## src/rtl/dec38_sweep.sv

```systemverilog
// Sequential 3-to-8 decoder: one-hot LED bar plus active-low 7-segment digit for a 3-bit code.
// Latency: button press -> code register in 2 edges after first sample -> LD/SEG one edge later.
// Backpressure: none; free-running board I/O, all outputs registered and updated every edge.
module dec38_sweep #(
    parameter int DIV = 4,
    parameter int CW  = 26
) (
    input  logic       clk,
    input  logic       rst_n,
    input  logic [2:0] SW,
    input  logic       EN,
    input  logic       MODE,
    input  logic       BTN,
    output logic [7:0] LD,
    output logic [6:0] SEG,
    output logic       WRAP
);

    typedef enum logic [1:0] {
        IDLE   = 2'd0,
        MANUAL = 2'd1,
        SWEEP  = 2'd2
    } state_t;

    // Terminal prescaler count; the code steps when the prescaler sits here.
    localparam logic [CW-1:0] PRESC_LAST = CW'(DIV - 1);

    state_t        state;
    state_t        state_nxt;

    // Synchronizer chains: *_m is the metastability flop, *_s the usable copy.
    logic          en_m;
    logic          en_s;
    logic          mode_m;
    logic          mode_s;
    logic          btn_m;
    logic          btn_s;
    logic          btn_d;
    logic          btn_rise;

    // Decoded state qualifiers.
    logic          disp_on;
    logic          load_ok;
    logic          sweep_on;

    logic [2:0]    code_q;
    logic [CW-1:0] presc;
    logic          step;
    logic          wrap_q;

    // Active-low segment pattern (bit0 = a ... bit6 = g) for a 3-bit code.
    function automatic logic [6:0] seg_of(input logic [2:0] c);
        logic [6:0] s;
        case (c)
            3'd0:    s = 7'h40;
            3'd1:    s = 7'h79;
            3'd2:    s = 7'h24;
            3'd3:    s = 7'h30;
            3'd4:    s = 7'h19;
            3'd5:    s = 7'h12;
            3'd6:    s = 7'h02;
            default: s = 7'h78;
        endcase
        return s;
    endfunction

    // Two-flop synchronizers for the switches; the button gets a third flop for edge detection.
    always_ff @(posedge clk or negedge rst_n) begin
        if (!rst_n) begin
            en_m   <= 1'b0;
            en_s   <= 1'b0;
            mode_m <= 1'b0;
            mode_s <= 1'b0;
            btn_m  <= 1'b0;
            btn_s  <= 1'b0;
            btn_d  <= 1'b0;
        end else begin
            en_m   <= EN;
            en_s   <= en_m;
            mode_m <= MODE;
            mode_s <= mode_m;
            btn_m  <= BTN;
            btn_s  <= btn_m;
            btn_d  <= btn_s;
        end
    end

    // One pulse per press; a held button produces nothing further.
    assign btn_rise = btn_s & ~btn_d;

    // FSM state register.
    always_ff @(posedge clk or negedge rst_n) begin
        if (!rst_n) begin
            state <= IDLE;
        end else begin
            state <= state_nxt;
        end
    end

    // FSM next state: a low enable beats everything, then mode picks manual or sweep.
    always_comb begin
        state_nxt = state;
        case (state)
            IDLE: begin
                if (en_s) begin
                    state_nxt = mode_s ? SWEEP : MANUAL;
                end
            end
            MANUAL: begin
                if (!en_s) begin
                    state_nxt = IDLE;
                end else if (mode_s) begin
                    state_nxt = SWEEP;
                end
            end
            SWEEP: begin
                if (!en_s) begin
                    state_nxt = IDLE;
                end else if (!mode_s) begin
                    state_nxt = MANUAL;
                end
            end
            default: state_nxt = IDLE;
        endcase
    end

    // FSM outputs: what each state allows (display, button loads, automatic stepping).
    always_comb begin
        disp_on  = 1'b0;
        load_ok  = 1'b0;
        sweep_on = 1'b0;
        case (state)
            IDLE: begin
                load_ok = 1'b1;
            end
            MANUAL: begin
                disp_on = 1'b1;
                load_ok = 1'b1;
            end
            SWEEP: begin
                disp_on  = 1'b1;
                sweep_on = 1'b1;
            end
            default: begin
                disp_on  = 1'b0;
            end
        endcase
    end

    assign step = sweep_on && (presc == PRESC_LAST);

    // Prescaler: held at zero outside sweep, so every sweep entry starts a full period.
    always_ff @(posedge clk or negedge rst_n) begin
        if (!rst_n) begin
            presc <= '0;
        end else if (!sweep_on || step) begin
            presc <= '0;
        end else begin
            presc <= presc + 1'b1;
        end
    end

    // Code register: sweep steps modulo 8; button loads only outside sweep (stored silently in idle).
    always_ff @(posedge clk or negedge rst_n) begin
        if (!rst_n) begin
            code_q <= 3'd0;
        end else if (step) begin
            code_q <= code_q + 3'd1;
        end else if (btn_rise && load_ok) begin
            code_q <= SW;
        end
    end

    // Wrap flag marks the step that rolled 7 -> 0; a manual load of 0 never sets it.
    always_ff @(posedge clk or negedge rst_n) begin
        if (!rst_n) begin
            wrap_q <= 1'b0;
        end else begin
            wrap_q <= step && (code_q == 3'd7);
        end
    end

    // Output register: WRAP is staged alongside LD/SEG so the pulse coincides with the 0 display.
    always_ff @(posedge clk or negedge rst_n) begin
        if (!rst_n) begin
            LD   <= 8'h00;
            SEG  <= 7'h7F;
            WRAP <= 1'b0;
        end else begin
            LD   <= disp_on ? (8'd1 << code_q) : 8'h00;
            SEG  <= disp_on ? seg_of(code_q) : 7'h7F;
            WRAP <= wrap_q;
        end
    end

endmodule

```

## config.mk

```make
export PLATFORM = asap7
export DESIGN_NAME = dec38_sweep
export DESIGN_NICKNAME = d
export VERILOG_FILES = /design/src/rtl/dec38_sweep.sv
export SDC_FILE = /design/constraint.sdc
export NUM_CORES = 1
export LEC_CHECK = 0
export BUFFER_PORTS_ARGS = -buffer_cell BUFx2_ASAP7_75t_R
export CORE_MARGIN = 1
export CORE_UTILIZATION = 40
export CORNER = TC
export CTS_CLUSTER_SIZE = 10
export DETAILED_ROUTE_END_ITERATION = 8
export PLACE_DENSITY = 0.63
export RECOVER_POWER = 100
export SLEW_MARGIN = 20
export SYNTH_ARGS = -nofsm -noshare
export SYNTH_HDL_FRONTEND = slang
export SYNTH_SLANG_ARGS = --single-unit
```

## constraint.sdc

```tcl
# times in ps, capacitances in fF
create_clock -name clk -period 410 [get_ports clk]
set_input_delay 20.5 -clock clk [delete_from_list [all_inputs] [get_ports clk]]
set_output_delay 20.5 -clock clk [all_outputs]
set_load 1 [all_outputs]
```

Word level (Yosys, flattened, before mapping)

Cells that the tools add are included.

Register bits after elaboration: 55
Input bits: 8
Output and inout port bits: 16
Logic and storage cells: 59

Add/sub/neg operators: 2
Eq/ne operators: 13
Shifts and indexed selects: 1
Mux-type cells: 16
Bitwise operators: 2
Reductions and logical operators: 11

Operators by type and width:

| cell                                                              | number |
|---|---|
| 7-bit one-hot mux with 7 select lines                             | 1 |
| 26-bit by 1-bit adder with 26-bit output, second input constant   | 1 |
| 26-bit by 2-bit == test with 1-bit output, second input constant  | 1 |
| 26-bit two-way mux                                                | 1 |
| 3-bit == test, second input constant                              | 4 |
| 2-bit two-way mux                                                 | 6 |
| 8-bit two-way mux                                                 | 1 |
| 1-bit by 3-bit << shifter with 8-bit output, first input constant | 1 |
| 7-bit two-way mux                                                 | 1 |
| 3-bit by 2-bit == test with 1-bit output, second input constant   | 2 |
| 3-bit two-way mux                                                 | 2 |
| 3-bit != test, second input constant                              | 2 |
| 2-bit one-hot mux with 3 select lines                             | 1 |
| 2-bit OR reduction                                                | 2 |
| 3-bit by 1-bit adder with 3-bit output, second input constant     | 1 |
| 3-bit by 1-bit == test with 1-bit output, second input constant   | 1 |
| 1-bit logical AND                                                 | 3 |
| 3-bit logical NOT                                                 | 1 |
| 1-bit two-way mux                                                 | 3 |
| 3-bit AND reduction                                               | 1 |
| 2-bit by 1-bit == test with 1-bit output, second input constant   | 1 |
| 2-bit == test, second input constant                              | 1 |
| 2-bit logical NOT                                                 | 1 |
| 2-bit != test, second input constant                              | 1 |
| 5 further kinds                                                   | 5 |

Longest topological paths before layout

Gate-level depths: netlist of the first run.

Depth after elaboration: 6
Depth in mapped cells: 7

Least setup slack after synthesis of the first run

No wires, ideal clock.

Path kind: register to register
Start: reg presc[1]
End: reg presc[22]
Library setup time: 18.6 ps
Data arrival time: 294.1 ps
Data required time: 391.4 ps
Path slack: 97.3 ps
Stages on the path, launching flop included: 7
Buffers on the path: 1
Cells stage by stage: DFFASRHQNx1 > OR5x2 > OR3x1 > BUFx6f > OR4x1 > XOR2x2 > AND2x4

Longest elaborated chain between the ends: 4
Elaborated cells on any way between the ends: 5

RTL lines:

| item                                                                             | line | RTL |
|---|---|---|
| start, declared                                                                  | 47   | `logic [CW-1:0] presc;` |
| start signal, assigned                                                           | 159  | `presc <= presc + 1'b1;` |
| branches (longest 3 deep; another with 26-bit by 1-bit adder with 26-bit output) | n/a  |  |
| 26-bit two-way mux *                                                             | 156  | `end else if (!sweep_on \|\| step) begin` |

Mark *: on every way between the ends.
A chain may end at the register's enable or synchronous reset.

Worst setup path in the final report of the first run

Start: reg presc[0]
End: reg presc[20]

The elaborated chain is that of the path after synthesis.

==> results.yml, run 1 <==
global_routing:
  grt_pass1_vias: 2124
  grt_pass1_wl_um: 919
  track_usage: 0.0517
  grt_overflow: 0
  grt_start_max_net_pins: 41
synth:
  synth_cell_types: 25
  yosysSeqAreaShare: 0.577
  synth-main-ff-cell: "DFFASRHQNx1"
  yosys.area.top_type: "DFFASRHQNx1"
  synth_cells: 223
  synth.avg_cell_area_um2: 0.162
  async_reset_ff_frac: 1.00
  synth.top_cell.area_share: 0.577
  ys_ff_latch: 55
  synth_area_um2: 36.1
  yosys-top-cells-area: "DFFASRHQNx1 58%, AND3x1 5.8%, XOR2x2 4.9%"
  ys_warn_count: 1
clock_network:
  insertion_delay_ps: 62
  cts.clk_slew.worst_paths_ps: 54
  clkSinkCount: 55
  cts_tree: "built"
  clock_path_buffers: 2
  cts-root-buf: "BUFx2"
  cts_setup_buffers: 0
  ctsHtreeMaxLevel: 2
  cts_inserted_buffers: 5
cells_and_area:
  layout.cells.non_filler: 386
  finalInstanceArea_um2: 43.6
  nNetsFinal: 325
  area_delta_synth_final_pct: 20.8
  drive_gt1_frac: 0.274
  final_cell_mix: "55 x DFFASRHQNx1, 55 x TIEHIx1, 45 x BUFx2"
  diodes: 0
worst_setup_path:
  cp.required_ps: 457
  crit_type: "flop to flop"
  cp-end-kind: "flop"
  start_kind: "flop"
  critPathMaxFanout: 10
  arrival_ps: 397
power_and_ir_drop:
  clkPwrFrac: 0.323
  power_density_nw_per_um2: 5280
  peakVddDrop_uv: 1970
  power.switching_uw: 84.1
  p_sw_frac: 0.364
  seq_power_share: 0.511
  p_total_uw: 231
  p_leak_nw: 28.1
  pwr-share-comb: 0.166
  p_int_uw: 147
detailed_routing:
  drt-initial-drc-count: 57
  wl_m2_um: 213
  drc_errors: 0
  drt-vias-per-instance: 5.74
  wl_um: 533
  vias: 2217
  m4_length_um: 33
  dr.pass1.iters: 3
  antenna_left: 0
  dr_wl_m3_um: 274
  wl_per_cell_um: 1.38
sta:
  slew-limit-headroom: 0.404
  tightestPinTransition_ps: 191
  setup_viol: 0
  fin_skew_ps: 6.80
  hold_viol: 0
  clock.fmax_mhz: 2850
  period_needed_ps: 351
  setup_tns_ps: 0
  finalCritPeriodShare: 0.855
  drv_slew: 0
  rsz0062_at_grt: "false"
floorplanning:
  fp-row-count: 34
  ios: 24
  start_util: 0.416
  die-width_um: 11.5
  design.core.area_um2: 86.8
  die_h_um: 11.5
  die-area_um2: 132
placed_design:
  io_buffers: 23
  dpl_cell_area_um2: 41.6
  post-dp-hpwl_um: 369
  routabilityCongestion: 0.523
  dp_cells: 362
worst_hold_path:
  hold_path.class: "input port to async pin"
job:
  cap_violations: 0
run_status:
  status: "completed"
per-layer routing:
metal  share of wire  track usage
M7                 0            0
M2              0.40        0.112
M4             0.062       0.0170
M6                 0            0
M3              0.51        0.110
M5             0.021       0.0130
synth_stat cells, types with 4 or more instances:
cell         instances
OR3x1               18
AND4x1               9
AND2x2               7
NAND2x1             14
XOR2x2              11
OR4x1                6
DFFASRHQNx1         55
OR2x2                7
OAI21x1              6
BUFx2                5
AND2x4               4
INVx1               32
AND3x1              24
through the flow:
| stage | worst slack [ps] | utilization | hold slack (ps) |
|---|---|---|---|
| after detailed placement | 69.5 | 0.479 | 26.0 |
| after global placement | 72.5 | 0.479 | 25.9 |
| after global routing | 50.3 | 0.503 | 1.86 |
| final | 59.4 | 0.503 | 1.45 |
| after floorplan | 97.3 | - | -6.17 |
| after CTS | 60.0 | 0.503 | 1.74 |
path summary, 6_finish.rpt:
check	start	slack, ps	endpoint	depth (start not counted)
worst max-delay path	presc[0]$_DFF_PN0_	59	presc[20]$_DFF_PN0_	5
worst min-delay path	rst_n	1	presc[20]$_DFF_PN0_	2
worst max register to register	presc[0]$_DFF_PN0_	59	presc[20]$_DFF_PN0_	5
worst min register to register	wrap_q$_DFF_PN0_	44	WRAP$_DFF_PN0_	1
max in group asynchronous	rst_n	294	code_q[1]$_DFFE_PN0P_	3
min in group clk	SW[2]	16	code_q[2]$_DFFE_PN0P_	4
area by class of cell:
type | instances | area, um^2
repair buffers | 40 | 2.92
fillers | 486 | 43.1
inverters | 32 | 1.40
well taps | 68 | 1.98
flip-flops and latches | 55 | 20.8
tie cells | 55 | 2.41
clock inverters | 3 | 0.554
clock buffers | 5 | 0.365
multi-input cells | 128 | 13.2
cell families after synthesis:
logic type      synth area share
compound gates            0.0428
xor+xnor                  0.0488
fa+ha+maj                0.00363
buf+inv                   0.0569
flops                      0.577
other cells              0.00121
simple gates               0.269
repair_timing:
item	4_1_cts	5_1_grt
hold buffers	16	0
endpoints found under the hold margin	38	0
resized for setup	0	0
power groups by stage:
stage          clock network (mW)  registers (mW)  logic (mW)
6_report                   0.0745           0.118      0.0382
5_1_grt                    0.0803           0.119      0.0409
4_1_cts                    0.0759           0.118      0.0383
3_5_place_dp                    0           0.122      0.0357
3_3_place_gp                    0           0.122      0.0356
2_1_floorplan                   0           0.117      0.0305
state kept, by name, indices dropped and copies added, names as in the netlist:
register,cells
SEG,7
code_q,3
mode_s,1
presc,26
mode_m,1
btn_d,1
WRAP,1
btn_m,1
en_m,1
LD,8
state,2
en_s,1
wrap_q,1
btn_s,1
worst max-delay path, stage by stage, from the launching register on:
cell and delay (ps):
DFFASRHQNx1 94, OR5x2 74, OR3x1 59, OR3x1 49
XOR2x2 39, AND2x4 18
Note: power is estimated with default switching activity, not from simulation.
==> run 2: changes to the inputs <==
CAP_MARGIN = 10   (was default)
CORE_ASPECT_RATIO = 0.6   (was default)
==> run 2 against run 1 <==
Against the previous run: clock power decreased by 2.8%; core utilization is 0.73 points lower; critical endpoint is now presc[22]$_DFF_PN0_; power fell by 0.84%; global-route usage is 0.38 points higher; highest routed layer unchanged; critical path depth unchanged; hold slack better by 3.9 ps; die area is 0.95% higher; flip-flop and latch count is the same.
==> results.yml, run 2 (same netlist as run 1, synthesis figures left out) <==
clock_network:
  ctsHtreeMaxLevel: 2
  insertion_delay_ps: 59
  cts_resized: 0
  clock_path_buffers: 2
  cts_inserted_buffers: 5
  cts_tree: "built"
  clkSinkCount: 55
  cts-root-buf: "BUFx4"
  cts.clk_slew.worst_paths_ps: 28
cells_and_area:
  nNetsFinal: 319
  largest_reg_flops: 26
  area_delta_synth_final_pct: 17.6
  top_regs: "presc: 26 flops, LD: 8 flops, SEG: 7 flops"
  regMostFlops: "presc"
  diodes: 0
  final_util: 0.496
  final_cell_mix: "55 x DFFASRHQNx1, 55 x TIEHIx1, 35 x BUFx2"
  drive_gt1_frac: 0.257
sta:
  slew-limit-headroom: 0.371
  finalCritPeriodShare: 0.850
  fin_skew_ps: 3.97
  period_needed_ps: 349
  setup_tns_ps: 0
  drv_slew: 0
  finalWorstSetupSlack_ps: 61.5
  rsz0062_at_grt: "false"
  clock.fmax_mhz: 2870
  setup_viol: 0
  hold_viol: 0
  tightestPinTransition_ps: 201
detailed_routing:
  drt-vias-per-instance: 6.28
  drc_errors: 0
  wl_per_cell_um: 1.61
  dr.pass1.iters: 4
  wl_um: 584
  wl_m2_um: 275
  vias: 2281
  antenna_left: 0
  drt-initial-drc-count: 64
  dr_wl_m3_um: 249
  m4_length_um: 47
job:
  cap_violations: 0
worst_setup_path:
  slowest_stage: "DFFASRHQNx1"
  crit_type: "flop to flop"
  cpPeakStageDelay_ps: 88
  cp.required_ps: 452
  cp-end-kind: "flop"
  cp_num_buf_inv: 0
  path_cells: "OR5x2, OR3x1, OR4x1, XOR2x2, AND2x4"
  arrival_ps: 391
  start_kind: "flop"
  critPathMaxFanout: 10
  cp_top_family: "simple AND/OR/NAND/NOR gates"
power_and_ir_drop:
  p_sw_frac: 0.327
  peakVddDrop_uv: 1710
  power.switching_uw: 74.7
  seq_power_share: 0.520
  pwr-share-comb: 0.164
  p_int_uw: 154
  power_density_nw_per_um2: 5380
  clkPwrFrac: 0.317
  p_leak_nw: 27.7
global_routing:
  track_usage: 0.0554
  grtUsagem3: 0.0900
  grt_start_max_net_pins: 42
  m2_usage: 0.149
  grt_overflow: 0
  grt_pass1_wl_um: 951
  grt_pass1_vias: 1973
  top_usage_layer: "M2"
  m4_usage: 0.0216
run_status:
  status: "completed"
floorplanning:
  fp-row-count: 26
  design.core.area_um2: 85.7
  start_util: 0.422
  die_h_um: 9.36
  die-area_um2: 134
  ios: 24
  die-width_um: 14.3
placed_design:
  post-dp-hpwl_um: 421
  routabilityCongestion: 0.553
  io_buffers: 23
  pre_cts_slack_ps: 67.3
worst_hold_path:
  hold_path.class: "input port to flop"
==> run 2: tightest hold or removal path, stage by stage <==
cell	delay, ps
BUFx2	15
AO32x1	18
OR3x1	28
==> run 2: path summary, 6_finish.rpt <==
check | from | to | slack (ps) | cells after the start
max | presc[0]$_DFF_PN0_ | presc[22]$_DFF_PN0_ | 61 | 5
min | SW[2] | code_q[2]$_DFFE_PN0P_ | 5 | 3
min in group asynchronous | rst_n | presc[11]$_DFF_PN0_ | 8 | 2
max reg2reg | presc[0]$_DFF_PN0_ | presc[22]$_DFF_PN0_ | 61 | 5
max in group asynchronous | rst_n | presc[1]$_DFF_PN0_ | 295 | 3
min reg2reg | wrap_q$_DFF_PN0_ | WRAP$_DFF_PN0_ | 45 | 1
==> run 2: layout make-up <==
type                       instances  area (um^2)
tap                               52         1.52
clock inverter                     1       0.0729
sequential                        55         20.8
clock buffer                       6        0.583
timing repair buffer              34         2.48
fill                             444         43.2
tie                               55         2.41
multi-input combinational        128         13.2
inverter                          32         1.40
==> run 2: power groups by stage <==
stage	combinational (mW)	clock, mW	sequential [mW]
after floorplan	0.0305	0	0.117
after global placement	0.0359	0	0.122
after CTS	0.0378	0.0747	0.119
final	0.0375	0.0724	0.119
after detailed placement	0.0362	0	0.122
after global routing	0.0401	0.0787	0.119
==> run 2: metal layers <==
metal	part of all wire	vias up
M1	-	860
M2	0.47	1287
M3	0.43	120
M4	0.080	14
M5	0.019	0
M6	0	0
M7	0	-
==> run 2: per-stage QoR <==
step / power (mW) / instance area, um^2 / hold slack, ps / cells
final: 0.229 / 42.5 / 5.34 / 363
after global routing: 0.238 / 42.5 / 3.48 / 363
after CTS: 0.231 / 42.5 / 4.14 / 363
after detailed placement: 0.158 / 41.1 / 26.0 / 346
after global placement: 0.158 / 41.1 / 26.1 / 346
after floorplan: 0.148 / 38.5 / -6.17 / 277
==> run 2: timing repair <==
item | 4_1_cts | 5_1_grt
hold buffers | 10 | 0
endpoints found under the hold margin | 25 | 0
setup buffers | 0 | 0
endpoints found under the setup margin | 0 | 0
==> run 3: changes to the inputs <==
clock period = 355 ps   (was 410 ps; I/O delays follow)
==> run 3 against run 2 <==
Against the previous run: via count increased by 0.48%; power up 16%; wire length unchanged; non-clock buffer count grew 10; clock-buffer cell count fell by 1; register-to-register slack got worse by 37 ps; highest routed layer unchanged.
==> results.yml, run 3 (same netlist as run 1, synthesis figures left out) <==
sta:
  tightestPinTransition_ps: 119
  finalCritPeriodShare: 0.931
  slew-limit-headroom: 0.628
  finalWorstSetupSlack_ps: 24.4
  rsz0062_at_grt: "false"
  hold_viol: 0
  period_needed_ps: 331
  clock.fmax_mhz: 3020
  setup_tns_ps: 0
  fin_hold_ws_ps: 0.256
  fin_skew_ps: 3.80
  drv_slew: 0
  setup_viol: 0
worst_setup_path:
  cp_num_buf_inv: 0
  arrival_ps: 374
  cpPeakStageDelay_ps: 76
  cp-end-kind: "flop"
  start_kind: "flop"
  crit_top_cell: "OR3x1"
  slowest_stage: "DFFASRHQNx1"
  cp_top_family: "simple AND/OR/NAND/NOR gates"
  critPathMaxFanout: 10
  path_cells: "OR5x2, OR3x1, OR3x1, XOR2x2, AND2x4"
  cp.required_ps: 398
  crit_type: "flop to flop"
clock_network:
  cts_tree: "built"
  insertion_delay_ps: 59
  clock_path_buffers: 2
  cts-root-buf: "BUFx4"
  cts_inserted_buffers: 5
  cts_resized: 0
  clkSinkCount: 55
  cts.clk_slew.worst_paths_ps: 28
  ctsHtreeMaxLevel: 2
detailed_routing:
  drc_errors: 0
  drt-initial-drc-count: 56
  drt-vias-per-instance: 6.14
  vias: 2292
  wl_um: 584
  wl_per_cell_um: 1.57
  dr.pass1.iters: 3
  antenna_left: 0
global_routing:
  grt_pass1_wl_um: 925
  grt_overflow: 0
  track_usage: 0.0548
  grt_start_max_net_pins: 25
  grt_pass1_vias: 1875
cells_and_area:
  drive_gt1_frac: 0.280
  layout.cells.non_filler: 373
  area_delta_synth_final_pct: 19.7
  top_regs: "presc: 26 flops, LD: 8 flops, SEG: 7 flops"
  fillers: 433
  final_cell_mix: "55 x DFFASRHQNx1, 55 x TIEHIx1, 42 x BUFx2"
  nNetsFinal: 329
  largest_reg_flops: 26
  diodes: 0
  regMostFlops: "presc"
run_status:
  status: "completed"
floorplanning:
  start_util: 0.422
  ios: 24
  design.core.area_um2: 85.7
  die-width_um: 14.3
  fp-row-count: 26
  die_h_um: 9.36
  die-area_um2: 134
power_and_ir_drop:
  p_total_uw: 266
  power_density_nw_per_um2: 6160
  peakVddDrop_uv: 1810
  p_leak_nw: 28.8
placed_design:
  dp_cells: 352
  routabilityCongestion: 0.533
  io_buffers: 23
  post-dp-hpwl_um: 415
  pre_cts_slack_ps: 31.9
worst_hold_path:
  hold_path.class: "input port to async pin"
job:
  cap_violations: 0
## run 3: tightest hold or removal path: cells and delay by family
kind | cells | cell delay (ps)
buffers and inverters | 3 | 77
## run 3: what timing repair did
| item | in CTS | in global routing |
|---|---|---|
| hold endpoints to repair | 28 | 1 |
| hold buffers | 13 | 1 |
| setup buffers | 0 | 0 |
## run 3: power by group
part	switching [mW]	internal (mW)
Sequential	0.00847	0.128
Combinational	0.0243	0.0208
Clock	0.0560	0.0284
## run 3: cell type report
| class | count | area, um^2 | area share |
|---|---|---|---|
| multi-input cells | 128 | 13.2 | 0.304 |
| tie cells | 55 | 2.41 | 0.0556 |
| clock inverters | 2 | 0.160 | 0.00371 |
| well taps | 52 | 1.52 | 0.0351 |
| clock buffers | 5 | 0.510 | 0.0118 |
| inverters | 32 | 1.40 | 0.0324 |
| flip-flops and latches | 55 | 20.8 | 0.482 |
| repair buffers | 44 | 3.24 | 0.0748 |
## run 3: layer usage
| metal | vias up | track usage | wire length, um |
|---|---|---|---|
| M4 | 17 | 0.0219 | 62 |
| M3 | 134 | 0.0832 | 237 |
| M1 | 880 | - | - |
| M7 | - | 0 | 0 |
| M5 | 0 | 0.0153 | 14 |
| M2 | 1261 | 0.151 | 269 |
| M6 | 0 | 0 | 0 |
## run 3: path summary, 6_finish.rpt
kind | startpoint | end | slack, ps | cells past startpoint
min in group clk | SW[0] | code_q[0]$_DFFE_PN0P_ | 5 | 4
worst max-delay path | presc[3]$_DFF_PN0_ | presc[20]$_DFF_PN0_ | 24 | 5
worst min-delay path | rst_n | presc[12]$_DFF_PN0_ | 0.3 | 3
max in group asynchronous | rst_n | presc[9]$_DFF_PN0_ | 260 | 4
worst min register to register | wrap_q$_DFF_PN0_ | WRAP$_DFF_PN0_ | 44 | 1
worst max register to register | presc[3]$_DFF_PN0_ | presc[20]$_DFF_PN0_ | 24 | 5
## run 3: per-stage QoR
step | area, um^2 | util
after CTS | 43.2 | 0.505
after global routing | 43.2 | 0.505
final | 43.2 | 0.505
after floorplan | 38.5 | -
after detailed placement | 41.6 | 0.486
after global placement | 41.6 | 0.486
